`config.mk`:
```
export PLATFORM = ihp-sg13g2
export DESIGN_NAME = serial_frame_rx
export DESIGN_NICKNAME = d
export VERILOG_FILES = /design/src/rtl/serial_link_pkg.sv /design/src/rtl/rx_out_buf.sv /design/src/rtl/serial_frame_rx.sv
export SDC_FILE = /design/constraint.sdc
export NUM_CORES = 1
export LEC_CHECK = 0
export BUFFER_PORTS_ARGS = -buffer_cell sg13g2_buf_4
export CELL_PAD_IN_SITES_DETAIL_PLACEMENT = 0
export CELL_PAD_IN_SITES_GLOBAL_PLACEMENT = 1
export CORE_ASPECT_RATIO = 0.9
export CORE_MARGIN = 30
export CORE_UTILIZATION = 30
export DETAILED_ROUTE_END_ITERATION = 10
export PLACE_DENSITY = 0.63
export SYNTH_ARGS = -nofsm -noshare
export SYNTH_HDL_FRONTEND = slang
export SYNTH_HIERARCHICAL = 1
export SYNTH_SLANG_ARGS = --single-unit
```
`constraint.sdc`:
```
create_clock -name clk -period 1.4 [get_ports clk]
set_input_delay 0.21 -clock clk [delete_from_list [all_inputs] [get_ports clk]]
set_output_delay 0.21 -clock clk [all_outputs]
set_load 0.005 [all_outputs]
```
`src/rtl/serial_link_pkg.sv`:
```
// Shared definitions for both ends of the 4-bit serial link.
// The line idles high and frames are start / data MSB-first / optional parity / stop.
package serial_link_pkg;

   typedef enum logic [1:0] {
      IDLE,
      DATA,
      PARITY,
      STOP
   } rx_state_t;

   localparam logic LINE_IDLE = 1'b1;
   localparam logic START_BIT = 1'b0;
   localparam logic STOP_BIT  = 1'b1;

endpackage

```
`src/rtl/rx_out_buf.sv`:
```
// Single-entry valid/ready output register for received words.
// A push into a full, unaccepted entry is dropped and flagged with a one-cycle overrun pulse.
module rx_out_buf #(
   parameter int WIDTH = 4
) (
   input  logic             clk,
   input  logic             clr_n,
   input  logic             push,
   input  logic [WIDTH-1:0] push_data,
   input  logic             ready,
   output logic [WIDTH-1:0] data,
   output logic             valid,
   output logic             overrun
);

   logic accept;
   logic room;

   assign accept = valid & ready;
   // An entry being accepted this cycle counts as free space for a simultaneous push.
   assign room   = ~valid | ready;

   always_ff @(posedge clk or negedge clr_n) begin
      if (!clr_n) begin
         data    <= '0;
         valid   <= 1'b0;
         overrun <= 1'b0;
      end else begin
         overrun <= 1'b0;
         if (push && room) begin
            data  <= push_data;
            valid <= 1'b1;
         end else if (push) begin
            overrun <= 1'b1;
         end else if (accept) begin
            valid <= 1'b0;
         end
      end
   end

endmodule

```
`src/rtl/serial_frame_rx.sv`:
```
// Receive side of the serial link: frame state machine and shifter, followed by
// the output register. A good frame reaches dout one clock after the stop-bit sample.
module serial_frame_rx
   import serial_link_pkg::*;
#(
   parameter int WIDTH     = 4,
   parameter bit PARITY_EN = 1'b1
) (
   input  logic             clk,
   input  logic             clr_n,
   input  logic             en,
   input  logic             sd,
   output logic [WIDTH-1:0] dout,
   output logic             dout_valid,
   input  logic             dout_ready,
   output logic             frame_err,
   output logic             overrun
);

   localparam int CW = $clog2(WIDTH + 1);
   localparam logic [CW-1:0] LAST_BIT = CW'(WIDTH - 1);

   rx_state_t        state, next_state;
   logic [WIDTH-1:0] shreg;
   logic [CW-1:0]    cnt;
   logic             par_bit;
   logic             start_det, shift, cap_par, eval;
   logic             good;
   logic             push;

   always_ff @(posedge clk or negedge clr_n) begin
      if (!clr_n) state <= IDLE;
      else        state <= next_state;
   end

   always_comb begin
      next_state = state;
      if (en) begin
         case (state)
            IDLE:   if (sd == START_BIT) next_state = DATA;
            DATA: begin
               if (cnt == LAST_BIT) begin
                  if (PARITY_EN) next_state = PARITY;
                  else           next_state = STOP;
               end
            end
            PARITY: next_state = STOP;
            STOP:   next_state = IDLE;
            default: next_state = IDLE;
         endcase
      end
   end

   always_comb begin
      start_det = 1'b0;
      shift     = 1'b0;
      cap_par   = 1'b0;
      eval      = 1'b0;
      if (en) begin
         case (state)
            IDLE:    start_det = (sd == START_BIT);
            DATA:    shift     = 1'b1;
            PARITY:  cap_par   = 1'b1;
            STOP:    eval      = 1'b1;
            default: ;
         endcase
      end
   end

   // Even parity: data bits and parity bit XOR to zero.
   assign good = (sd == STOP_BIT) && (!PARITY_EN || ((^shreg) == par_bit));

   always_ff @(posedge clk or negedge clr_n) begin
      if (!clr_n) begin
         shreg     <= '0;
         cnt       <= '0;
         par_bit   <= 1'b0;
         frame_err <= 1'b0;
         push      <= 1'b0;
      end else begin
         frame_err <= eval & ~good;
         push      <= eval & good;
         if (start_det) cnt <= '0;
         if (shift) begin
            shreg <= {shreg[WIDTH-2:0], sd};
            cnt   <= cnt + 1'b1;
         end
         if (cap_par) par_bit <= sd;
      end
   end

   // shreg cannot shift on the cycle after STOP (IDLE never shifts), so it is
   // still the completed word when push is seen.
   rx_out_buf #(.WIDTH(WIDTH)) u_out_buf (
      .clk       (clk),
      .clr_n     (clr_n),
      .push      (push),
      .push_data (shreg),
      .ready     (dout_ready),
      .data      (dout),
      .valid     (dout_valid),
      .overrun   (overrun)
   );

endmodule
```
# --- Word-level counts from Yosys, hierarchy flattened ---
# Cells that the tools add are included.
word_totals:
  output_inout_bits: 7
  input_bits: 5
  reg_bits: 18
  word_cells: 51
classes:
  n_addsub: 1
  bitwise_logic: 7
  n_reduce_logical: 8
  muxes: 18
  eq_ne: 8
ops:
  columns: ["operator", "n"]
  rows:
  - ["1-bit two-way mux", 13]
  - ["2-bit case mux with 4 select lines", 1]
  - ["3-bit two-way mux", 2]
  - ["2-bit == test, second input constant", 2]
  - ["2-bit two-way mux", 2]
  - ["2-bit inequality test, second input constant", 2]
  - ["2-bit nonzero test", 2]
  - ["4-bit XOR reduction", 1]
  - ["3-bit by 1-bit adder with 3-bit output, second input constant", 1]
  - ["1-bit AND", 3]
  - ["3-bit by 2-bit == test with 1-bit output, second input constant", 1]
  - ["1-bit inverter", 3]
  - ["3-bit AND reduction", 1]
  - ["2-bit by 1-bit == test with 1-bit output, second input constant", 1]
  - ["1-bit logical AND", 2]
  - ["2-bit logical NOT", 1]
  - ["2-bit by 1-bit inequality test with 1-bit output, second input constant", 1]
  - ["2-bit AND reduction", 1]
  - ["1-bit == test", 1]
  - ["1-bit bitwise OR", 1]

# --- Logic depth before layout (Yosys ltp) ---
depth:
  ltp_word: 5
  depth_mapped: 4
  mapped_depth_nobuf: 4

# --- By module ---
# The synthesis kept the hierarchy.
by_module_without_submodules:
  columns: ["module", "seq_area_each_um2", "area_per_inst_um2", "instances", "cells_each"]
  rows:
  - ["serial_frame_rx", 587.9, 1014.2, 1, 52]
  - ["rx_out_buf", 293.9, 411.9, 1, 15]

# --- Worst setup path after synthesis ---
# No wires, ideal clock.
synth_timing:
  kind: "register to register"
  startpoint: "reg shreg[1]"
  endpoint: "reg frame_err"
  required_ps: 1282
  n_path_buf: 0
  stages_incl_launch_ff: 5
  setup_slack_ps: 623
  setup_time_ps: 118
  arrival_ps: 659
  period_less_slack_ps: 777
  cell_sequence: "dfrbpq_1 -> xnor2_1 -> xnor2_1 -> mux2_2 -> nor2b_1"
synth_via:
  elab_chain_len: 5
synth_lines:
  columns: ["element", "line_no", "source"]
  rows:
  - ["start: declaration", "serial_frame_rx.sv:24", "logic [WIDTH-1:0] shreg;"]
  - ["start signal: assignment", "serial_frame_rx.sv:85", "shreg <= {shreg[WIDTH-2:0], sd};"]
  - ["4-bit XOR reduction", "serial_frame_rx.sv:71", "assign good = (sd == STOP_BIT) && (!PARITY_EN || ((^shreg) == par_bit));"]
  - ["1-bit == test", "serial_frame_rx.sv:71", null]
  - ["1-bit logical AND", "serial_frame_rx.sv:71", null]
  - ["1-bit inverter", "serial_frame_rx.sv:81", "frame_err <= eval & ~good;"]
  - ["1-bit AND", "serial_frame_rx.sv:81", null]
  - ["end signal: assignment", "serial_frame_rx.sv:81", null]
  - ["end: declaration", "serial_frame_rx.sv:16", "output logic frame_err,"]
# Every way passes these cells.
# A chain may end at the register's enable or synchronous reset.

# --- Worst setup path in the final report ---
layout_timing:
  startpoint: "reg state[0]"
  endpoint: "reg cnt[2]"
layout_via:
  elab_chain_len: 4
  word_cells_on_any_way: 8
  classes_between: "1 x eq/ne; 5 x mux; 2 x reduce/logical"
layout_lines:
  columns: ["element", "line_no", "source"]
  rows:
  - ["start: declaration", "serial_frame_rx.sv:23", "rx_state_t state, next_state;"]
  - ["start signal: assignment", "serial_frame_rx.sv:33", "else state <= next_state;"]
  - ["2-bit by 1-bit == test with 1-bit output / 2-bit logical NOT (equally long branches)", "serial_frame_rx.sv:60", "case (state)"]
  - ["1-bit two-way mux", "serial_frame_rx.sv:60", null]
  - ["1-bit two-way mux", "serial_frame_rx.sv:59", "if (en) begin"]
  - ["3-bit two-way mux / 2-bit nonzero test (equally long branches)", null, null]
  - ["end signal: assignment", "serial_frame_rx.sv:86", "cnt <= cnt + 1'b1;"]
  - ["end: declaration", "serial_frame_rx.sv:25", "logic [CW-1:0] cnt;"]
# Several ways; a longest one is shown, not always the timed one.

==> impl_metrics.toml <==
[sta]
rsz0062_at_grt = "false"
fin_crit_sh = 0.596
drv_fanout = 0
slew_viol_final = 0
finalCriticalPeriod_ns = 0.835
hold_violations = 0
finalSetupTns_ns = 0
fin_skew_ns = 0.00292
tightest_slew_ns = 0.196
setup_ws_ns = 0.565
relSlewSlack = 0.922
setup_viol = 0
fmax_ghz = 1.20

[synthesis]
synth_comb_area_leader = "simple AND/OR/NAND/NOR gates"
yosys.area_share.simple = 0.137
syn_nets = 72
synth-compound-area-share = 0.0903
muxShareOfSynthArea = 0.106
synth.largest_area_cell = "dfrbpq_1"
synth_seq_cells = 18
yosys_warnings = 4
yosysMostFrequentCell = "dfrbpq_1"
synth_area_leaders = "dfrbpq_1 (62%), mux2_1 (6.4%), a21o_1 (4.5%), mux2_2 (4.2%), o21ai_1 (3.8%)"
ys_seq_area_frac = 0.618
synthTopCellsByCount = "dfrbpq_1 (18), nand2_1 (7), o21ai_1 (6), a21o_1 (5), mux2_1 (5)"
synth_xor_area_frac = 0.0305
synth_cell_type_count = 18
syn_area_mm2 = 0.00143
syn-mean-instance-area_um2 = 21.3
ys.flop_type = "dfrbpq_1"
yosysTopAreaCellShare = 0.618
synthCells = 67

[global_route]
grt_pass1_wl_um = 3100
grt_pass1_vias = 482
antenna_found_initial = 0
track_usage = 0.0188
overflow = 0
grt_max_degree = 8

[layout]
nFillCells = 301
area_growth_pct = 17.9
fin_util = 0.364
nNetsFinal = 92
insertedDiodeCount = 0
drive_gt1_frac = 0.264

[run]
maxCapViolCount = 0

[clocking]
ctsHtreeMaxLevel = 2
clk_latency_ns = 0.19
cts.clk_slew.worst_paths_ns = 0.04
cts_tree = "built"
postCtsResizedCells = 0
cts_hold_buffers = 0
cts_buffers = 5
cts_sinks = 18
cts_root_buf = "buf_4"
cts_buffer_depth = 2
cts_setup_buffers = 0

[power]
ir_drop_v = 0.00466
cellLeakagePower_nw = 191
cellPowerDensity_mw_per_mm2 = 1010

[critical_path]
start_kind = "flop"
crit_required_ns = 1.48
rrSetupSlack_ns = 0.57
cp.arrival_ns = 0.91
worstRegToRegCells = 4
criticalPathCategory = "reg -> reg"
path_max_fanout = 6
crit_path_end_kind = "flop"
rr_startpoint = "state[0]$_DFFE_PN0P_"
r2r-end = "cnt[2]$_DFFE_PN0P_"

[floorplan]
fp.dieH_um = 125
dieArea_mm2 = 0.0166
core_mm2 = 0.00463
taps = 0
initial_core_util = 0.308
fp.dieW_um = 133
pin_count = 12
row_count = 17

[placed_design]
gp_congestion = 0.489
place_ws_ns = 0.522
portBuffers = 11
dp_hpwl_um = 1600

[drt]
drt_iter0_markers = 12
firstDrtPassIters = 2
wl_um = 2060
via_per_inst = 5.57
antenna_left = 0
wl_per_cell_um = 23.6
drc = 0
via_count = 485

[status]
status = "completed"

[worst_hold_path]
hold_path_class = "in -> async"
==> state kept, by name, indices dropped and copies added (netlist names) <==
signal	cells
u_out_buf/valid	1
frame_err	1
u_out_buf/overrun	1
u_out_buf/data	4
state	2
shreg	4
push	1
cnt	3
par_bit	1
==> final cells by class <==
type	instances	area (µm²)	share of cell area
Sequential cell	18	882	0.524
Multi-Input combinational cell	45	519	0.309
Timing Repair Buffer	14	181	0.108
Clock buffer	5	72.6	0.0431
Inverter	3	16.3	0.00971
Clock inverter	2	10.9	0.00647
==> metrics by stage <==
step                total power [W]  hold WS (ns)  instances  instance area, µm²
CTS                         0.00172         0.219         87                1680
global placement            0.00146         0.282         80                1600
floorplan                   0.00134         0.272         67                1430
detailed placement          0.00146         0.286         80                1600
finish                      0.00170         0.220         87                1680
global route                0.00178         0.212         87                1680
==> power breakdown <==
group          total [W]  internal (W)  switching, W
sequential       0.00104      0.000946     0.0000937
combinational   0.000405      0.000264      0.000141
clock           0.000253      0.000135      0.000118
==> worst max-delay path by stage <==
| stage | from | endpoint | slack [ns] | cells after the start |
|---|---|---|---|---|
| after floorplan | shreg[1]$_DFFE_PN0P_ | frame_err$_DFF_PN0_ | 0.62 | 4 |
| after global placement | en | cnt[2]$_DFFE_PN0P_ | 0.53 | 5 |
| after detailed placement | en | cnt[2]$_DFFE_PN0P_ | 0.52 | 5 |
| after CTS | shreg[1]$_DFFE_PN0P_ | frame_err$_DFF_PN0_ | 0.56 | 4 |
| after global routing | state[0]$_DFFE_PN0P_ | state[1]$_DFFE_PN0P_ | 0.52 | 4 |
| final | state[0]$_DFFE_PN0P_ | cnt[2]$_DFFE_PN0P_ | 0.57 | 4 |
==> kinds of logic (layout without fill, tap and decap cells) <==
| logic type | after synthesis | count (layout) |
|---|---|---|
| AND/OR/NAND/NOR | 22 | 22 |
| flip-flops | 18 | 18 |
| AO/OA/AOI/OAI | 12 | 12 |
| multiplexers | 8 | 8 |
| buffers and inverters | 4 | 24 |
| XOR/XNOR | 3 | 3 |
==> critical path: stages, from the launching register on <==
cell and delay [ns]:
dfrbpq_1 0.21, buf_1 0.15, o21ai_1 0.13, a21o_1 0.13, a21o_1 0.11
==> routing by layer <==
layer,part of all wire,track usage,wire length (µm)
Metal4,0.0029,0,6
Metal3,0.52,0.0351,1060
Metal5,0,0,0
Metal2,0.48,0.0407,989
==> cells in the final DEF, fill, tap and decap left out, drive strengths merged <==
cell and n:
dfrbpq 18, mux2 8, nand2 9, o21ai 6, buf 19, nand3 1, a22oi 1, nor2 4
nand2b 2, xnor2 3, nor2b 5, inv 5, nand3b 1, a21o 5
Note: power is estimated with default switching activity, not from simulation.
